The PDK used here is ASAP7 with modified .lib files: the timing, capacitance and power values were changed, while the .lef, .gds and wire RC files are unchanged. All results below are for the modified .lib, and differ from what the original PDK gives.

### src/rtl/imem_arbiter.sv
// Shares the instruction ROM read port between fetch and debug readers.
// Fetch has priority; a starvation counter forces debug through after STARVE_MAX denials.
//
// state    | meaning
// OWN_NONE | no read in flight, no valid pulse this cycle
// OWN_IF   | fetch read in flight, if_valid pulses this cycle
// OWN_DBG  | debug read in flight, dbg_valid pulses this cycle
module imem_arbiter #(
    parameter int ADDR_W      = 32,
    parameter int DATA_W      = 32,
    parameter int DEPTH_BYTES = 128,
    parameter int STARVE_MAX  = 4
) (
    input  logic              clk,
    input  logic              rst_n,
    input  logic              if_req,
    input  logic [ADDR_W-1:0] if_addr,
    output logic              if_gnt,
    output logic              if_valid,
    output logic [DATA_W-1:0] if_data,
    output logic              if_stall,
    input  logic              dbg_req,
    input  logic [ADDR_W-1:0] dbg_addr,
    output logic              dbg_gnt,
    output logic              dbg_valid,
    output logic [DATA_W-1:0] dbg_data,
    output logic              addr_err,
    output logic [ADDR_W-1:0] rom_adr,
    input  logic [DATA_W-1:0] rom_dout
);

    typedef enum logic [1:0] {
        OWN_NONE = 2'd0,
        OWN_IF   = 2'd1,
        OWN_DBG  = 2'd2
    } own_t;

    localparam logic [3:0]        STARVE_LIM = 4'(STARVE_MAX);
    localparam logic [ADDR_W-1:0] DEPTH_LIM  = ADDR_W'(DEPTH_BYTES);

    own_t              own_q;
    own_t              own_d;
    logic [3:0]        starve_cnt;
    logic [3:0]        starve_nxt;
    logic              addr_ok;
    logic [DATA_W-1:0] word;

    always_ff @(posedge clk or negedge rst_n) begin
        if (!rst_n) begin
            own_q <= OWN_NONE;
        end else begin
            own_q <= own_d;
        end
    end

    always_comb begin
        dbg_gnt    = dbg_req & (~if_req | (starve_cnt == STARVE_LIM));
        if_gnt     = if_req & ~dbg_gnt;
        if_stall   = if_req & ~if_gnt;
        rom_adr    = dbg_gnt ? dbg_addr : if_addr;
        starve_nxt = 4'd0;
        own_d      = OWN_NONE;
        if (dbg_req && !dbg_gnt) begin
            starve_nxt = (starve_cnt == STARVE_LIM) ? starve_cnt : starve_cnt + 4'd1;
        end
        if (if_gnt) begin
            own_d = OWN_IF;
        end else if (dbg_gnt) begin
            own_d = OWN_DBG;
        end
    end

    assign if_valid  = (own_q == OWN_IF);
    assign dbg_valid = (own_q == OWN_DBG);

    // Out-of-range or misaligned reads return a NOP instead of aliased ROM data.
    assign addr_ok = (rom_adr[1:0] == 2'b00) && (rom_adr < DEPTH_LIM);
    assign word    = addr_ok ? rom_dout : '0;

    always_ff @(posedge clk or negedge rst_n) begin
        if (!rst_n) begin
            starve_cnt <= 4'd0;
            addr_err   <= 1'b0;
            if_data    <= '0;
            dbg_data   <= '0;
        end else begin
            starve_cnt <= starve_nxt;
            addr_err   <= (if_gnt | dbg_gnt) & ~addr_ok;
            if (own_d == OWN_IF) begin
                if_data <= word;
            end
            if (own_d == OWN_DBG) begin
                dbg_data <= word;
            end
        end
    end

endmodule
### config.mk
export PLATFORM = asap7
export DESIGN_NAME = imem_arbiter
export DESIGN_NICKNAME = d
export VERILOG_FILES = /design/src/rtl/imem_arbiter.sv
export SDC_FILE = /design/constraint.sdc
export NUM_CORES = 1
export LEC_CHECK = 0
export BUFFER_PORTS_ARGS = -buffer_cell BUFx2_ASAP7_75t_R
export CAP_MARGIN = 10
export CORE_AREA = 1.5 1.5 12.6 12.8
export CORNER = TC
export CTS_CLUSTER_SIZE = 40
export DETAILED_ROUTE_END_ITERATION = 10
export DIE_AREA = 0 0 14.1 14.3
export GPL_TIMING_DRIVEN = 1
export PLACE_DENSITY_LB_ADDON = 0.2
export SYNTH_ARGS = -nofsm -noshare
export SYNTH_HDL_FRONTEND = slang
export SYNTH_SLANG_ARGS = --single-unit
export TC_NLDM_LIB_FILES = /design/modified/asap7sc7p5t_AO_RVT_TT_nldm_211120.lib /design/modified/asap7sc7p5t_INVBUF_RVT_TT_nldm_220122.lib /design/modified/asap7sc7p5t_OA_RVT_TT_nldm_211120.lib /design/modified/asap7sc7p5t_SIMPLE_RVT_TT_nldm_211120.lib /design/modified/asap7sc7p5t_SEQ_RVT_TT_nldm_220123.lib
### constraint.sdc
# times in ps, capacitances in fF
create_clock -name clk -period 592 [get_ports clk]
set_input_delay 118.4 -clock clk [delete_from_list [all_inputs] [get_ports clk]]
set_output_delay 118.4 -clock clk [all_outputs]
set_load 5 [all_outputs]
### asap7_excerpts/config.mk
# Excerpt of asap7/config.mk
# A value set with ?= is a default, which the design's own settings replace.
export DONT_USE_CELLS          = *x1p*_ASAP7* *xp*_ASAP7*
export DONT_USE_CELLS          += SDF* ICG*
export IO_PLACER_H             ?= M4
export IO_PLACER_V             ?= M5
export MIN_ROUTING_LAYER       ?= M2
export MIN_CLK_ROUTING_LAYER   ?= M4
export MAX_ROUTING_LAYER       ?= M7
### asap7_excerpts/tech.lef
# Excerpt of asap7/lef/asap7_tech_1x_201209.lef
LAYER M2
  TYPE ROUTING ;
  DIRECTION HORIZONTAL ;
  WIDTH 0.018 ;
  PITCH 0.045 0.036 ;
END M2
LAYER M3
  TYPE ROUTING ;
  DIRECTION VERTICAL ;
  PITCH 0.036 ;
  WIDTH 0.018 ;
END M3
LAYER M4
  TYPE ROUTING ;
  DIRECTION HORIZONTAL ;
  PITCH 0.048 ;
  WIDTH 0.024 ;
END M4
LAYER M5
  TYPE ROUTING ;
  DIRECTION VERTICAL ;
  PITCH 0.048 ;
  WIDTH 0.024 ;
END M5
LAYER M6
  TYPE ROUTING ;
  DIRECTION HORIZONTAL ;
  PITCH 0.064 ;
  WIDTH 0.032 ;
END M6
LAYER M7
  TYPE ROUTING ;
  DIRECTION VERTICAL ;
  PITCH 0.064 ;
  WIDTH 0.032 ;
  TYPE ROUTING ;
  DIRECTION VERTICAL ;
END M7
# Excerpt of asap7/lef/asap7sc7p5t_28_R_1x_220121a.lef
SITE asap7sc7p5t
  CLASS CORE ;
  SIZE 0.054 BY 0.270 ;
END asap7sc7p5t
### asap7_excerpts/setRC.tcl
# Excerpt of asap7/setRC.tcl
# kohm/um and fF/um, for estimates until the routed wires are extracted.
set_layer_rc -layer M2 -resistance 4.62311E-02 -capacitance 1.84542E-01
set_layer_rc -layer M3 -resistance 3.63251E-02 -capacitance 1.53955E-01
set_layer_rc -layer M4 -resistance 2.03083E-02 -capacitance 1.89434E-01
set_layer_rc -layer M5 -resistance 1.93005E-02 -capacitance 1.71593E-01
set_layer_rc -layer M6 -resistance 1.18619E-02 -capacitance 1.76146E-01
set_layer_rc -layer M7 -resistance 1.25311E-02 -capacitance 1.47030E-01
set_wire_rc -signal -resistance 3.23151E-02 -capacitance 1.73323E-01
set_wire_rc -clock -resistance 5.13971E-02 -capacitance 1.44549E-01
### asap7_excerpts/modified/cells.lib
/* Modified .lib (not the original ASAP7 values) */
/* An excerpt, not the whole library; the values are the modified ones that the flow read. Cells:
   for some kinds of gate, the type with the most instances after synthesis of run 1. Some cells of
   the worst setup path after synthesis of run 1 are included. Delay tables are given for some arcs
   of that path, cut to the rows and columns near its slews and loads. Further tables are examples,
   with their first few index points only. Units and nominal conditions, the same in each file, are
   given once. Everything else is left out. */
/* /design/modified/asap7sc7p5t_AO_RVT_TT_nldm_211120.lib (modified) */
library (asap7sc7p5t_AO_RVT_TT_nldm_211120) {
  delay_model : table_lookup;
  capacitive_load_unit (1,ff);
  leakage_power_unit : "1pW";
  time_unit : "1ps";
  voltage_unit : "1V";
  nom_voltage : 0.7;
  lu_table_template (delay_template_7x7_x1) {
    variable_1 : input_net_transition;
    variable_2 : total_output_net_capacitance;
  }
  power_lut_template (power_template_7x7_x1) {
    variable_1 : input_transition_time;
    variable_2 : total_output_net_capacitance;
  }
  cell (AO21x1_ASAP7_75t_R) {
    area : 0.08748;
    leakage_power () {
      value : 226.893;
    }
    pin (Y) {
      direction : output;
      function : "(A1 * A2) + (B)";
      timing () {
        related_pin : "A2";
        timing_sense : positive_unate;
        timing_type : combinational;
        cell_fall (delay_template_7x7_x1) {
          index_1 ("10, 20, 40");
          index_2 ("2.88, 5.76");
          values ( \
            "39.8538, 53.3677", \
            "44.1951, 57.7322", \
            "51.5428, 65.1196" \
          );
        }
      }
      internal_power () {
        related_pin : "B";
        when : "(!A1 * !A2)";
        rise_power (power_template_7x7_x1) {
          index_1 ("5, 10, 20");
          index_2 ("0.72, 1.44, 2.88");
          values ( \
            "0.0889434, 0.0925109, 0.0954316", \
            "0.0852826, 0.0886486, 0.0916766", \
            "0.0816957, 0.0845325, 0.0883538" \
          );
        }
      }
    }
    pin (A1) {
      direction : input;
      capacitance : 0.550465;
    }
    pin (A2) {
      direction : input;
      capacitance : 0.56432;
    }
    pin (B) {
      direction : input;
      capacitance : 0.56503;
    }
  }
}
/* /design/modified/asap7sc7p5t_INVBUF_RVT_TT_nldm_220122.lib (modified) */
library (asap7sc7p5t_INVBUF_RVT_TT_nldm_211120) {
  lu_table_template (delay_template_7x7_x1) {
    variable_1 : input_net_transition;
    variable_2 : total_output_net_capacitance;
  }
  cell (BUFx2_ASAP7_75t_R) {
    area : 0.0729;
    leakage_power () {
      value : 155.526;
    }
    pin (Y) {
      direction : output;
      function : "A";
      timing () {
        related_pin : "A";
        timing_sense : positive_unate;
        timing_type : combinational;
        cell_fall (delay_template_7x7_x1) {
          index_1 ("10, 20, 40");
          index_2 ("2.88, 5.76");
          values ( \
            "30.1921, 37.0345", \
            "34.8648, 41.6202", \
            "43.4481, 50.3174" \
          );
        }
      }
    }
    pin (A) {
      direction : input;
      capacitance : 0.470166;
    }
  }
  cell (INVx1_ASAP7_75t_R) {
    area : 0.04374;
    leakage_power () {
      value : 100.783;
    }
    pin (Y) {
      direction : output;
      function : "!A";
      timing () {
        related_pin : "A";
        timing_sense : negative_unate;
        timing_type : combinational;
        cell_rise (delay_template_7x7_x1) {
          index_1 ("40, 80");
          index_2 ("1.44, 2.88, 5.76");
          values ( \
            "33.5317, 45.7425, 64.7383", \
            "45.5597, 62.7599, 87.9978" \
          );
        }
      }
    }
    pin (A) {
      direction : input;
      capacitance : 0.539337;
    }
  }
}
/* /design/modified/asap7sc7p5t_OA_RVT_TT_nldm_211120.lib (modified) */
library (asap7sc7p5t_OA_RVT_TT_nldm_211120) {
  lu_table_template (delay_template_7x7_x1) {
    variable_1 : input_net_transition;
    variable_2 : total_output_net_capacitance;
  }
  cell (OA21x2_ASAP7_75t_R) {
    area : 0.10206;
    leakage_power () {
      value : 200.939;
    }
    pin (Y) {
      direction : output;
      function : "(A1 * B) + (A2 * B)";
      timing () {
        related_pin : "A1";
        timing_sense : positive_unate;
        timing_type : combinational;
        cell_rise (delay_template_7x7_x1) {
          index_1 ("5, 10");
          index_2 ("1.44, 2.88, 5.76");
          values ( \
            "22.5073, 26.4426, 33.2728", \
            "24.1302, 28.0628, 34.8846" \
          );
        }
      }
    }
    pin (A1) {
      direction : input;
      capacitance : 0.565778;
    }
    pin (A2) {
      direction : input;
      capacitance : 0.596589;
    }
    pin (B) {
      direction : input;
      capacitance : 0.584107;
    }
  }
}
/* /design/modified/asap7sc7p5t_SIMPLE_RVT_TT_nldm_211120.lib (modified) */
library (asap7sc7p5t_SIMPLE_RVT_TT_nldm_211120) {
  lu_table_template (delay_template_7x7_x1) {
    variable_1 : input_net_transition;
    variable_2 : total_output_net_capacitance;
  }
  power_lut_template (power_template_7x7_x1) {
    variable_1 : input_transition_time;
    variable_2 : total_output_net_capacitance;
  }
  cell (AND3x1_ASAP7_75t_R) {
    area : 0.08748;
    leakage_power () {
      value : 127.965;
    }
    pin (Y) {
      direction : output;
      function : "(A * B * C)";
      timing () {
        related_pin : "A";
        timing_sense : positive_unate;
        timing_type : combinational;
        cell_rise (delay_template_7x7_x1) {
          index_1 ("5, 10, 20");
          index_2 ("0.72, 1.44, 2.88");
          values ( \
            "21.6842, 25.4287, 31.8327", \
            "22.967, 26.7584, 33.0888", \
            "25.8044, 29.4869, 35.8796" \
          );
        }
      }
      internal_power () {
        related_pin : "C";
        rise_power (power_template_7x7_x1) {
          index_1 ("5, 10");
          index_2 ("0.72, 1.44, 2.88");
          values ( \
            "0.0721123, 0.075258, 0.078639", \
            "0.069741, 0.0727425, 0.0761438" \
          );
        }
      }
    }
    pin (A) {
      direction : input;
      capacitance : 0.607448;
    }
    pin (B) {
      direction : input;
      capacitance : 0.569605;
    }
    pin (C) {
      direction : input;
      capacitance : 0.568859;
    }
  }
  cell (NAND2x1_ASAP7_75t_R) {
    area : 0.08748;
    leakage_power () {
      value : 176.085;
    }
    pin (Y) {
      direction : output;
      function : "(!A) + (!B)";
      timing () {
        related_pin : "B";
        timing_sense : negative_unate;
        timing_type : combinational;
        cell_fall (delay_template_7x7_x1) {
          index_1 ("20, 40, 80");
          index_2 ("1.44, 2.88, 5.76, 11.52");
          values ( \
            "14.4197, 19.5203, 28.5842, 46.6162", \
            "18.5891, 25.4838, 36.0302, 54.2685", \
            "23.5267, 33.0224, 47.3562, 69.0889" \
          );
        }
      }
    }
    pin (A) {
      direction : input;
      capacitance : 0.871361;
    }
    pin (B) {
      direction : input;
      capacitance : 0.871491;
    }
  }
  cell (NOR2x1_ASAP7_75t_R) {
    area : 0.08748;
    leakage_power () {
      value : 101.758;
    }
    pin (Y) {
      direction : output;
      function : "(!A * !B)";
      timing () {
        related_pin : "A";
        timing_sense : negative_unate;
        timing_type : combinational;
        cell_rise (delay_template_7x7_x1) {
          index_1 ("5, 10");
          index_2 ("0.72, 1.44");
          values ( \
            "11.965, 15.582", \
            "13.9035, 17.549" \
          );
        }
      }
    }
    pin (A) {
      direction : input;
      capacitance : 0.951292;
    }
    pin (B) {
      direction : input;
      capacitance : 0.966321;
    }
  }
  cell (OR4x1_ASAP7_75t_R) {
    area : 0.10206;
    leakage_power () {
      value : 119.916;
    }
    pin (Y) {
      direction : output;
      function : "(A) + (B) + (C) + (D)";
      timing () {
        related_pin : "A";
        timing_sense : positive_unate;
        timing_type : combinational;
        cell_rise (delay_template_7x7_x1) {
          index_1 ("5, 10");
          index_2 ("0.72, 1.44, 2.88");
          values ( \
            "18.3552, 22.5246, 30.4439", \
            "20.6603, 24.8099, 32.7366" \
          );
        }
      }
    }
    pin (A) {
      direction : input;
      capacitance : 0.703487;
    }
    pin (B) {
      direction : input;
      capacitance : 0.651189;
    }
    pin (C) {
      direction : input;
      capacitance : 0.646377;
    }
    pin (D) {
      direction : input;
      capacitance : 0.669334;
    }
  }
  cell (TIEHIx1_ASAP7_75t_R) {
    area : 0.04374;
    leakage_power () {
      value : 1.53446;
    }
    pin (H) {
      direction : output;
      function : "1";
    }
  }
  cell (XOR2x2_ASAP7_75t_R) {
    area : 0.16038;
    leakage_power () {
      value : 550.378;
    }
    pin (Y) {
      direction : output;
      function : "(A * !B) + (!A * B)";
      timing () {
        related_pin : "A";
        timing_sense : positive_unate;
        timing_type : combinational;
        when : "!B";
        cell_rise (delay_template_7x7_x1) {
          index_1 ("5, 10");
          index_2 ("1.44, 2.88");
          values ( \
            "33.8201, 39.5558", \
            "35.5912, 41.323" \
          );
        }
      }
    }
    pin (A) {
      direction : input;
      capacitance : 0.985296;
    }
    pin (B) {
      direction : input;
      capacitance : 1.04007;
    }
  }
}
/* /design/modified/asap7sc7p5t_SEQ_RVT_TT_nldm_220123.lib (modified) */
library (asap7sc7p5t_SEQ_RVT_TT_nldm_220123) {
  lu_table_template (delay_template_7x7) {
    variable_1 : input_net_transition;
    variable_2 : total_output_net_capacitance;
  }
  power_lut_template (passive_power_template_7x1) {
    variable_1 : input_transition_time;
  }
  cell (DFFASRHQNx1_ASAP7_75t_R) {
    area : 0.37908;
    leakage_power () {
      value : 556.911;
    }
    pin (QN) {
      direction : output;
      function : "IQN";
      timing () {
        related_pin : "CLK";
        timing_sense : non_unate;
        timing_type : rising_edge;
        cell_fall (delay_template_7x7) {
          index_1 ("5, 10");
          index_2 ("1.44, 2.88, 5.76, 11.52");
          values ( \
            "91.8501, 106.201, 127.42, 161.571", \
            "94.5755, 108.934, 130.152, 164.311" \
          );
        }
      }
    }
    pin (CLK) {
      direction : input;
      capacitance : 0.402722;
      internal_power () {
        when : "(!D * !RESETN * !SETN * !QN)";
        rise_power (passive_power_template_7x1) {
          index_1 ("5, 10");
          values ( \
            "0.149528, 0.1479" \
          );
        }
      }
    }
    pin (D) {
      direction : input;
      capacitance : 0.488661;
    }
    pin (RESETN) {
      direction : input;
      capacitance : 0.643617;
    }
    pin (SETN) {
      direction : input;
      capacitance : 0.939122;
    }
    ff (IQN,IQNN) {
      clear : "!SETN";
      clocked_on : "CLK";
      next_state : "!D";
      preset : "!RESETN";
    }
  }
}
Results with the modified .lib:
## The excerpt's cells in the synthesized netlist of run 1

Cells by type:

| cell | number | total area (sq um) |
|---|---|---|
| DFFASRHQNx1 | 71 | 26.915 |
| INVx1 | 71 | 3.106 |
| AND3x1 | 68 | 5.949 |
| AO21x1 | 58 | 5.074 |
| BUFx2 | 40 | 2.916 |
| NOR2x1 | 33 | 2.887 |
| OR4x1 | 11 | 1.123 |
| NAND2x1 | 3 | 0.262 |
| XOR2x2 | 2 | 0.321 |
| OA21x2 | 2 | 0.204 |
| TIEHIx1 | 1 | 0.044 |
| types not in the excerpt (16) | 95 | 11.358 |
| total | 455 | 60.157 |

## Worst setup path after synthesis of run 1, arc by arc

No wires, ideal clock.

- Path kind: register -> output
- Launch clock arrival: 0.0 ps

Arcs:

| cell | timing arc | edges | slew at the input (ps) | fanout | load (fF) | cell delay (ps) | arrival at the output (ps) |
|---|---|---|---|---|---|---|---|
| DFFASRHQNx1 | CLK to QN | rise to fall | 0.0 | 5 | 3.54 | 108.3 | 108.3 |
| INVx1 | A to Y | fall to rise | 66.9 | 2 | 1.63 | 43.7 | 152.1 |
| AO31x2 | A1 to Y | rise to rise | 50.6 | 6 | 4.16 | 53.4 | 205.5 |
| NAND2x1 | B to Y | rise to fall | 34.9 | 7 | 3.86 | 27.4 | 232.9 |
| BUFx2 | A to Y | fall to fall | 35.1 | 10 | 5.19 | 46.8 | 279.7 |
| BUFx2 | A to Y | fall to fall | 29.0 | 10 | 5.64 | 45.2 | 325.0 |
| AO21x1 | A2 to Y | fall to fall | 30.6 | 1 | 5.00 | 58.1 | 383.1 |

- Arrival: 383.1 ps
- Required time: 473.6 ps
- Setup slack: 90.5 ps

Results with the modified .lib:
==> results of run 1 <==
## per-stage QoR
step | area, um^2 | std cells | total power, W
3_3_place_gp | 77.8 | 777 | 0.000104
6_report | 80.1 | 798 | 0.000189
3_5_place_dp | 77.8 | 777 | 0.000104
5_1_grt | 80.1 | 798 | 0.000197
2_1_floorplan | 63.2 | 525 | 0.0000814
4_1_cts | 79.8 | 795 | 0.000189
## worst paths after layout
check | startpoint | endpoint | slack, ps
max | starve_cnt[2]$_DFF_PN0_ | rom_adr[3] | 17
min | rst_n | if_data[15]$_DFFE_PN0P_ | 51
max reg2reg | starve_cnt[3]$_DFF_PN0_ | dbg_data[15]$_DFFE_PN0P_ | 73
min reg2reg | dbg_data[4]$_DFFE_PN0P_ | dbg_data[4]$_DFFE_PN0P_ | 111
min in group clk | if_req | addr_err$_DFF_PN0_ | 68
max in group asynchronous | rst_n | dbg_data[24]$_DFFE_PN0P_ | 385
## worst max-delay path, cell delays in order (launching register included)
cell and delay [ps]:
DFFASRHQNx1 104, INVx1 39, AO31x2 50, NAND2x1 22, BUFx10 52, AO21x1 49, BUFx2 40
## layer usage
metal | GRT usage | wire length (um) | up-vias
M4 | 0.0670 | 287 | 109
M5 | 0.0406 | 95 | 0
M6 | 0 | 0 | 0
M2 | 0.211 | 553 | 2851
M1 | - | - | 2037
M3 | 0.182 | 780 | 515
M7 | 0 | 0 | -
## final cells by class
type / instances / area, um^2
Tap cell: 82 / 2.39
Clock inverter: 2 / 0.146
Clock buffer: 14 / 1.62
Sequential cell: 71 / 26.9
Fill cell: 692 / 42.4
Multi-Input combinational cell: 265 / 26.0
Timing Repair Buffer: 221 / 16.8
Tie cell: 71 / 3.11
Inverter: 72 / 3.16
## layout by cell type, fill, tap and decap left out, types with 2 or more instances in the layout
| master | instances |
|---|---|
| BUFx2 | 203 |
| INVx1 | 71 |
| DFFASRHQNx1 | 71 |
| TIEHIx1 | 71 |
| AND3x1 | 68 |
| AO21x1 | 58 |
| NOR2x1 | 33 |
| AND4x1 | 32 |
| AO32x2 | 17 |
| AO32x1 | 15 |
| BUFx3 | 15 |
| OR4x1 | 11 |
| AO21x2 | 9 |
| BUFx4 | 9 |
| OR5x1 | 4 |
| BUFx6f | 4 |
| NAND2x1 | 3 |
| AND2x2 | 2 |
| OA21x2 | 2 |
| OR3x1 | 2 |
| XOR2x2 | 2 |
| AOI22x1 | 2 |
| INVx3 | 2 |
| BUFx10 | 2 |
| BUFx8 | 2 |
## power groups by stage
stage | sequential, W | clock [W] | combinational [W]
2_1_floorplan | 0.0000454 | 0 | 0.0000360
3_3_place_gp | 0.0000455 | 0 | 0.0000585
3_5_place_dp | 0.0000455 | 0 | 0.0000589
4_1_cts | 0.0000439 | 0.0000861 | 0.0000594
5_1_grt | 0.0000439 | 0.0000904 | 0.0000629
6_report | 0.0000439 | 0.0000850 | 0.0000600
## cells by family (layout without fill, tap and decap cells)
family	Yosys count	after routing	share of synthesized area
flops	71	71	0.447
simple gates	156	156	0.240
other cells	1	71	0.000727
buf+inv	118	309	0.119
xor+xnor	2	2	0.00533
compound gates	107	107	0.187
## what timing repair did
| action | 4_1_cts | 5_1_grt |
|---|---|---|
| hold endpoints to repair | 0 | 0 |
| gates cloned | 0 | 0 |
| gates resized for setup | 1 | 0 |
| setup buffers | 2 | 3 |
| hold buffers | 0 | 0 |
| endpoints found under the setup margin | 33 | 32 |
| pin swaps | 1 | 1 |
## sequential cells by signal, summed over array words and instances, names as in the netlist
name	flops
dbg_data	32
if_data	32
starve_cnt	4
own_q	2
addr_err	1
## synthesized netlist by cell type, drive strengths merged
cell / n
INV: 72
DFFASRHQN: 71
AND3: 68
AO21: 67
BUF: 46
NOR2: 33
AND4: 32
AO32: 32
OR4: 11
OR5: 4
NAND2: 3
AND2: 2
AOI22: 2
OA21: 2
OR3: 2
XOR2: 2
AND5: 1
AO211: 1
AO31: 1
AOI21: 1
OA31: 1
TIEHI: 1
==> impl_metrics.yaml, run 1 <==
status:
  status: "completed"
detailed_routing:
  wl_per_cell_um: 2.15
  routed_via_density: 6.91
  drt_iter0_markers: 157
  drc: 0
  vias: 5512
  dr.pass1.iters: 4
  final_antenna_net_count: 0
  routed_wl_mm: 1.72
worst_setup_path:
  setup.worst_path.class: "reg -> out"
  rr_worst_depth: 8
  startpoint_type: "flop"
  worstPathRequired_ps: 474
  cp.arrival_ps: 457
  cp_max_fo: 54
  crit_path_end_kind: "output pin"
timing:
  maxSlewViolCount: 0
  worstMarginPinSlew_ps: 221
  setup_ws_ps: 17.0
  hold_slack_ps: 51.1
  final_hold_viol_count: 0
  max_freq_mhz: 1740
  max_slew_margin: 0.311
  setup_viol: 0
  fin_worst_skew_ps: 4.77
  tns_ps: 0
  rsz0062_at_grt: "no"
  period_needed_ps: 575
  timing.final.crit_share: 0.971
place:
  dp_slack_ps: 48.4
  portBuffers: 201
  place_hpwl_mm: 1.30
  routabilityCongestion: 0.689
floorplanning:
  die_area_um2: 202
  rows: 41
  core_um2: 123
  die_w_um: 14.1
  ioPinCount: 202
  start_util: 0.491
  dieHeight_um: 14.3
flow_run:
  maxCapViolCount: 0
power_and_ir_drop:
  power_frac_comb: 0.318
  pwr-share-clk: 0.450
  p_leak_nw: 91.0
  power.internal_w: 0.000105
  vdd_drop_max_uv: 1400
  p_sw_w: 0.0000838
  p_sw_frac: 0.444
  seq_power_share: 0.233
  powerDensity_mw_per_mm2: 2360
cts:
  clock-root-buffer: "BUFx4"
  insertion_delay_ps: 80
  numCtsBuffers: 9
  cts_tree: "done"
  cts_sinks: 71
  cts_buffer_depth: 2
  path_clk_slew_ps: 27
  htree_levels: 3
synthesis:
  syn_inst: 455
  yosysTopAreaCell: "DFFASRHQNx1"
  avgSynthCellArea_um2: 0.132
  syn-cell-area_um2: 60.2
  synth_top_area_share: 0.447
  synth.yosys.seq_area_share: 0.447
  yosys.cell_types.count: 27
  ys_seq_elements: 71
  ys_warn_count: 1
  synthTopCellsByArea: "DFFASRHQNx1, AND3x1, AO21x1"
final_layout:
  areaGrowthSynthToFinish_pct: 33.2
  nNetsFinal: 811
  n_antenna_cell: 0
  drive_gt1_frac: 0.381
  postLayoutCoreUtil: 0.654
grt:
  track_usage: 0.101
  grt_pass1_wl_mm: 2.66
  grt.overflow.total: 0
  grt_max_degree: 55
  grt_pass1_vias: 5224
min_path:
  hold_path.class: "in -> async"
(Power assumes the default switching activity.)
==> run 2, diff against run 1 <==
CELL_PAD_IN_SITES_DETAIL_PLACEMENT = 0   (was unset)
CELL_PAD_IN_SITES_GLOBAL_PLACEMENT = 1   (was unset)
CORE_AREA = 1.5 1.5 14.4 14.6   (was 1.5 1.5 12.6 12.8)
DIE_AREA = 0 0 15.9 16.1   (was 0 0 14.1 14.3)
Results with the modified .lib:
==> run 2 against run 1 <==
  * Final cell count increased by 1.3%
  * Sequential power about the same
  * Die area increased by 27%
  * Clock skew increased by 0.061 ps
  * Combinational power decreased by 0.7%
  * Fmax increased by 1.1%
  * Clock power decreased by 0.9%
  * First-iteration DRC count increased by 48%
  * Critical path depth unchanged
  * Global-route usage decreased by 1.8 points
  * Flip-flop and latch count unchanged
  * Largest power group unchanged
  * Highest routed layer unchanged
==> impl_metrics.yaml, run 2 (synthesis gave the netlist of run 1 again) <==
place:
  portBuffers: 201
  dp.cells: 789
  place_area_um2: 78.1
  routabilityCongestion: 0.575
  place_hpwl_mm: 1.32
timing:
  tns_ps: 0
  period_needed_ps: 569
  setup_viol: 0
  max_freq_mhz: 1760
  timing.final.crit_share: 0.961
  final_hold_viol_count: 0
  maxSlewViolCount: 0
  fin_worst_skew_ps: 4.83
  max_slew_margin: 0.453
  rsz0062_at_grt: "no"
  worstMarginPinSlew_ps: 175
  hold_slack_ps: 43.1
cts:
  cts_tree: "done"
  numCtsBuffers: 9
  htree_levels: 3
  path_clk_slew_ps: 28
  insertion_delay_ps: 80
  cts_buffer_depth: 2
  clock-root-buffer: "BUFx4"
  cts_sinks: 71
worst_setup_path:
  critPathTopFamily: "flip-flops"
  slowest_delay_ps: 118
  crit_path_end_kind: "output pin"
  setup.worst_path.class: "reg -> out"
  cp_max_fo: 68
  worstPathCellList: "AND2x2 > AO31x2 > BUFx6f > AND3x1 > AO21x1 > BUFx2"
  slowest_stage: "DFFASRHQNx1"
  rrSetupSlack_ps: 89
  cp.arrival_ps: 450
  worstPathRequired_ps: 474
  startpoint_type: "flop"
  path_buf_inv: 2
grt:
  grt_pass1_wl_mm: 2.75
  grt_max_degree: 72
  track_usage: 0.0831
  grt.overflow.total: 0
  grt_pass1_vias: 5242
floorplanning:
  core_um2: 167
  die_area_um2: 256
  ioPinCount: 202
  start_util: 0.361
  die_w_um: 15.9
  rows: 48
  dieHeight_um: 16.1
final_layout:
  largest_registers: "dbg_data (32), if_data (32), starve_cnt (4)"
  ff_latch_area_um2: 26.9
  stdcell_count: 808
  final_common_cell: "BUFx2"
  n_antenna_cell: 0
  final_area_um2: 80.0
  multiInputGateArea_um2: 26.0
  nNetsFinal: 807
  drive_gt1_frac: 0.378
  final_cell_mix: "BUFx2, INVx1, DFFASRHQNx1, TIEHIx1, AND3x1"
  nFillCells: 948
  areaGrowthSynthToFinish_pct: 33.1
detailed_routing:
  final_antenna_net_count: 0
  wl_m4_um: 217
  m3RoutedLength_um: 837
  routed_wl_mm: 1.79
  vias: 5432
  routed_via_density: 6.72
  wl_m2_um: 633
  wl_per_cell_um: 2.21
  drc: 0
  drt_iter0_markers: 232
  dr.pass1.iters: 4
power_and_ir_drop:
  p_sw_frac: 0.465
  vdd_drop_max_uv: 1110
  p_leak_nw: 90.6
  p_sw_w: 0.0000874
  power.internal_w: 0.000100
  seq_power_share: 0.234
  power_frac_comb: 0.318
  powerDensity_mw_per_mm2: 2350
  pwr-share-clk: 0.449
min_path:
  hold_path.class: "in -> async"
status:
  status: "completed"
flow_run:
  maxCapViolCount: 0
-- run 2: cell count changes in the layout (fill, tap and decap cells not counted), sizes merged --
cell / change
BUF: -6
INV: +2
-- run 2: power groups by stage --
| stage | Clock, W | Sequential, W | Combinational [W] |
|---|---|---|---|
| 5_1_grt | 0.0000894 | 0.0000439 | 0.0000626 |
| 4_1_cts | 0.0000852 | 0.0000440 | 0.0000595 |
| 3_3_place_gp | 0 | 0.0000455 | 0.0000591 |
| 3_5_place_dp | 0 | 0.0000455 | 0.0000593 |
| 6_report | 0.0000842 | 0.0000439 | 0.0000596 |
| 2_1_floorplan | 0 | 0.0000454 | 0.0000360 |
-- run 2: cell type report --
type | instances | share of cell area
sequential | 71 | 0.336
multi-input combinational | 265 | 0.325
timing repair buffer | 217 | 0.204
inverter | 72 | 0.0395
tie | 71 | 0.0388
tap | 96 | 0.0350
clock buffer | 12 | 0.0171
clock inverter | 4 | 0.00419
-- run 2: timing repair --
item                                    in CTS  in global routing
resized for setup                            0                  0
setup buffers                                1                  2
hold buffers                                 0                  0
endpoints found under the setup margin      21                 25
hold endpoints to repair                     0                  0
-- run 2: through the flow --
step | power, W | utilization | setup slack [ps]
finish | 0.000188 | 0.481 | 23.3
global route | 0.000196 | 0.481 | 6.23
CTS | 0.000189 | 0.480 | 8.90
detailed placement | 0.000105 | 0.469 | 49.3
global placement | 0.000105 | 0.469 | 56.2
floorplan | 0.0000814 | - | 90.5
-- run 2: path summary, 6_finish.rpt --
| kind | startpoint | cells past startpoint | endpoint |
|---|---|---|---|
| max in group asynchronous | rst_n | 2 | if_data[24]$_DFFE_PN0P_ |
| min in group clk | if_req | 3 | addr_err$_DFF_PN0_ |
| max | starve_cnt[3]$_DFF_PN0_ | 6 | rom_adr[5] |
| min reg2reg | dbg_data[8]$_DFFE_PN0P_ | 2 | dbg_data[8]$_DFFE_PN0P_ |
| max reg2reg | starve_cnt[2]$_DFF_PN0_ | 8 | dbg_data[16]$_DFFE_PN0P_ |
| min | rst_n | 2 | if_data[4]$_DFFE_PN0P_ |
-- run 2: metal layers --
metal,global-route usage,part of all wire
M7,0,0
M6,0,0
M5,0.0296,0.055
M4,0.0427,0.12
M3,0.162,0.47
M2,0.174,0.35
-- run 2: worst reg2reg max path, stage delays in order, from the launching register on --
cell	delay [ps]
DFFASRHQNx1	101
INVx1	38
AO31x2	45
NAND2x1	16
BUFx6f	52
INVx2	51
AO21x1	33
BUFx3	63
AO32x2	76
==> run 3, diff against run 2 <==
clock period = 560 ps   (was 592 ps; I/O delays follow)
Results with the modified .lib:
==> run 3 against run 2 <==
  * Global-route usage up 0.14 points
  * Sequential power up 5.7%
  * Register-to-register slack about the same
  * Worst hold slack worse by 28 ps
  * First-iteration DRC count down 25%
  * Highest routed layer unchanged
==> impl_metrics.yaml, run 3 (synthesis gave the netlist of run 1 again) <==
status:
  status: "completed"
worst_setup_path:
  critPathTopFamily: "buffers and inverters"
  setup.worst_path.class: "reg -> out"
  slowest_delay_ps: 99
  cp.arrival_ps: 430
  path_buf_inv: 3
  cp_max_fo: 68
  startpoint_type: "flop"
  worstPathCellList: "INVx1 > AO31x2 > BUFx10 > AND3x1 > AO21x1 > BUFx2"
  slowest_stage: "DFFASRHQNx1"
  worstPathRequired_ps: 448
  crit_path_end_kind: "output pin"
power_and_ir_drop:
  p_sw_w: 0.0000900
  pwr-share-clk: 0.469
  power_frac_comb: 0.306
  p_sw_frac: 0.437
  power.internal_w: 0.000116
  vdd_drop_max_uv: 788
  seq_power_share: 0.225
  powerDensity_mw_per_mm2: 2560
  p_leak_nw: 91.2
detailed_routing:
  wl_m2_um: 601
  vias: 5503
  final_antenna_net_count: 0
  routed_wl_mm: 1.82
  dr.pass1.iters: 4
  routed_via_density: 6.79
  m3RoutedLength_um: 843
  wl_per_cell_um: 2.24
  drc: 0
  wl_m4_um: 260
  drt_iter0_markers: 174
place:
  dp.cells: 792
  place_hpwl_mm: 1.35
  routabilityCongestion: 0.580
  portBuffers: 201
cts:
  numCtsBuffers: 9
  insertion_delay_ps: 80
  cts_tree: "done"
  cts_buffer_depth: 2
  cts_hold_repair.buffers: 0
  cts_sinks: 71
  path_clk_slew_ps: 28
  clock-root-buffer: "BUFx4"
  htree_levels: 3
final_layout:
  n_antenna_cell: 0
  final_cell_mix: "BUFx2, INVx1, DFFASRHQNx1, TIEHIx1, AND3x1"
  areaGrowthSynthToFinish_pct: 33.8
  drive_gt1_frac: 0.380
  final_common_cell: "BUFx2"
  largest_registers: "dbg_data (32), if_data (32), starve_cnt (4)"
  nNetsFinal: 810
  stdcell_count: 811
grt:
  grt_pass1_wl_mm: 2.75
  grt_max_degree: 69
  track_usage: 0.0845
  grt_pass1_vias: 5221
  grt.overflow.total: 0
timing:
  period_needed_ps: 542
  worstMarginPinSlew_ps: 213
  max_freq_mhz: 1840
  max_slew_margin: 0.333
  fin_worst_skew_ps: 4.10
  maxSlewViolCount: 0
  tns_ps: 0
  rsz0062_at_grt: "no"
  setup_viol: 0
  timing.final.crit_share: 0.969
  final_hold_viol_count: 0
floorplanning:
  die_area_um2: 256
  die_w_um: 15.9
  dieHeight_um: 16.1
  core_um2: 167
  start_util: 0.361
  ioPinCount: 202
  rows: 48
flow_run:
  maxCapViolCount: 0
min_path:
  hold_path.class: "in -> async"
## run 3: changes by cell type in the layout (fill, tap and decap cells not counted)
cell    before  now
BUFx2      202  203
INVx5        1    0
BUFx8        1    2
BUFx3       11   15
INVx3        2    0
BUFx10       1    3
BUFx6f       5    3
## run 3: power by group through the flow
stage                     logic [W]  registers, W  clock network, W
after floorplan           0.0000380     0.0000480                 0
after global placement    0.0000622     0.0000481                 0
after detailed placement  0.0000628     0.0000481                 0
after CTS                 0.0000632     0.0000464         0.0000977
after global routing      0.0000663     0.0000464          0.000103
final                     0.0000631     0.0000464         0.0000966
## run 3: cell type report
type / count / area [um^2]
fill: 978 / 86.1
sequential: 71 / 26.9
multi-input combinational: 265 / 26.0
timing repair buffer: 220 / 16.6
inverter: 72 / 3.16
tie: 71 / 3.11
tap: 96 / 2.80
clock buffer: 15 / 1.82
clock inverter: 1 / 0.0875
## run 3: timing repair
item | in CTS | in global routing
gates cloned | 0 | 0
endpoints found under the setup margin | 32 | 32
resized for setup | 1 | 4
setup buffers | 1 | 2
## run 3: final timing paths
check	startpoint	end	slack [ps]	cells past startpoint
worst max-delay path	starve_cnt[2]$_DFF_PN0_	rom_adr[14]	18	6
worst min register to register	dbg_data[31]$_DFFE_PN0P_	dbg_data[31]$_DFFE_PN0P_	110	2
max in group asynchronous	rst_n	dbg_data[29]$_DFFE_PN0P_	393	2
worst max register to register	starve_cnt[0]$_DFF_PN0_	dbg_data[17]$_DFFE_PN0P_	90	6
min in group clk	if_req	addr_err$_DFF_PN0_	63	3
worst min-delay path	rst_n	if_data[3]$_DFFE_PN0P_	15	1
## run 3: metal layers
layer / vias to the layer above / global-route usage / share of wire
M1: 2035 / - / -
M2: 2909 / 0.171 / 0.33
M3: 441 / 0.160 / 0.46
M4: 118 / 0.0503 / 0.14
M5: 0 / 0.0362 / 0.062
M6: 0 / 0 / 0
M7: - / 0 / 0
## run 3: through the flow
| stage | utilization | total power [W] | instance area (um^2) | setup WS [ps] | hold WS [ps] |
|---|---|---|---|---|---|
| global placement | 0.470 | 0.000110 | 78.2 | 56.1 | 111 |
| CTS | 0.482 | 0.000207 | 80.2 | 0.449 | 13.2 |
| finish | 0.483 | 0.000206 | 80.5 | 17.6 | 14.8 |
| floorplan | - | 0.0000861 | 63.2 | 64.9 | 78.6 |
| global route | 0.483 | 0.000216 | 80.5 | 4.11 | 9.60 |
| detailed placement | 0.470 | 0.000111 | 78.2 | 53.9 | 111 |
## run 3: worst reg2reg max path, stage by stage, from the launching register on
cell	delay [ps]
DFFASRHQNx1	127
AO31x2	49
BUFx10	47
AO21x1	74
AOI22x1	29
BUFx6f	50
AO32x2	66
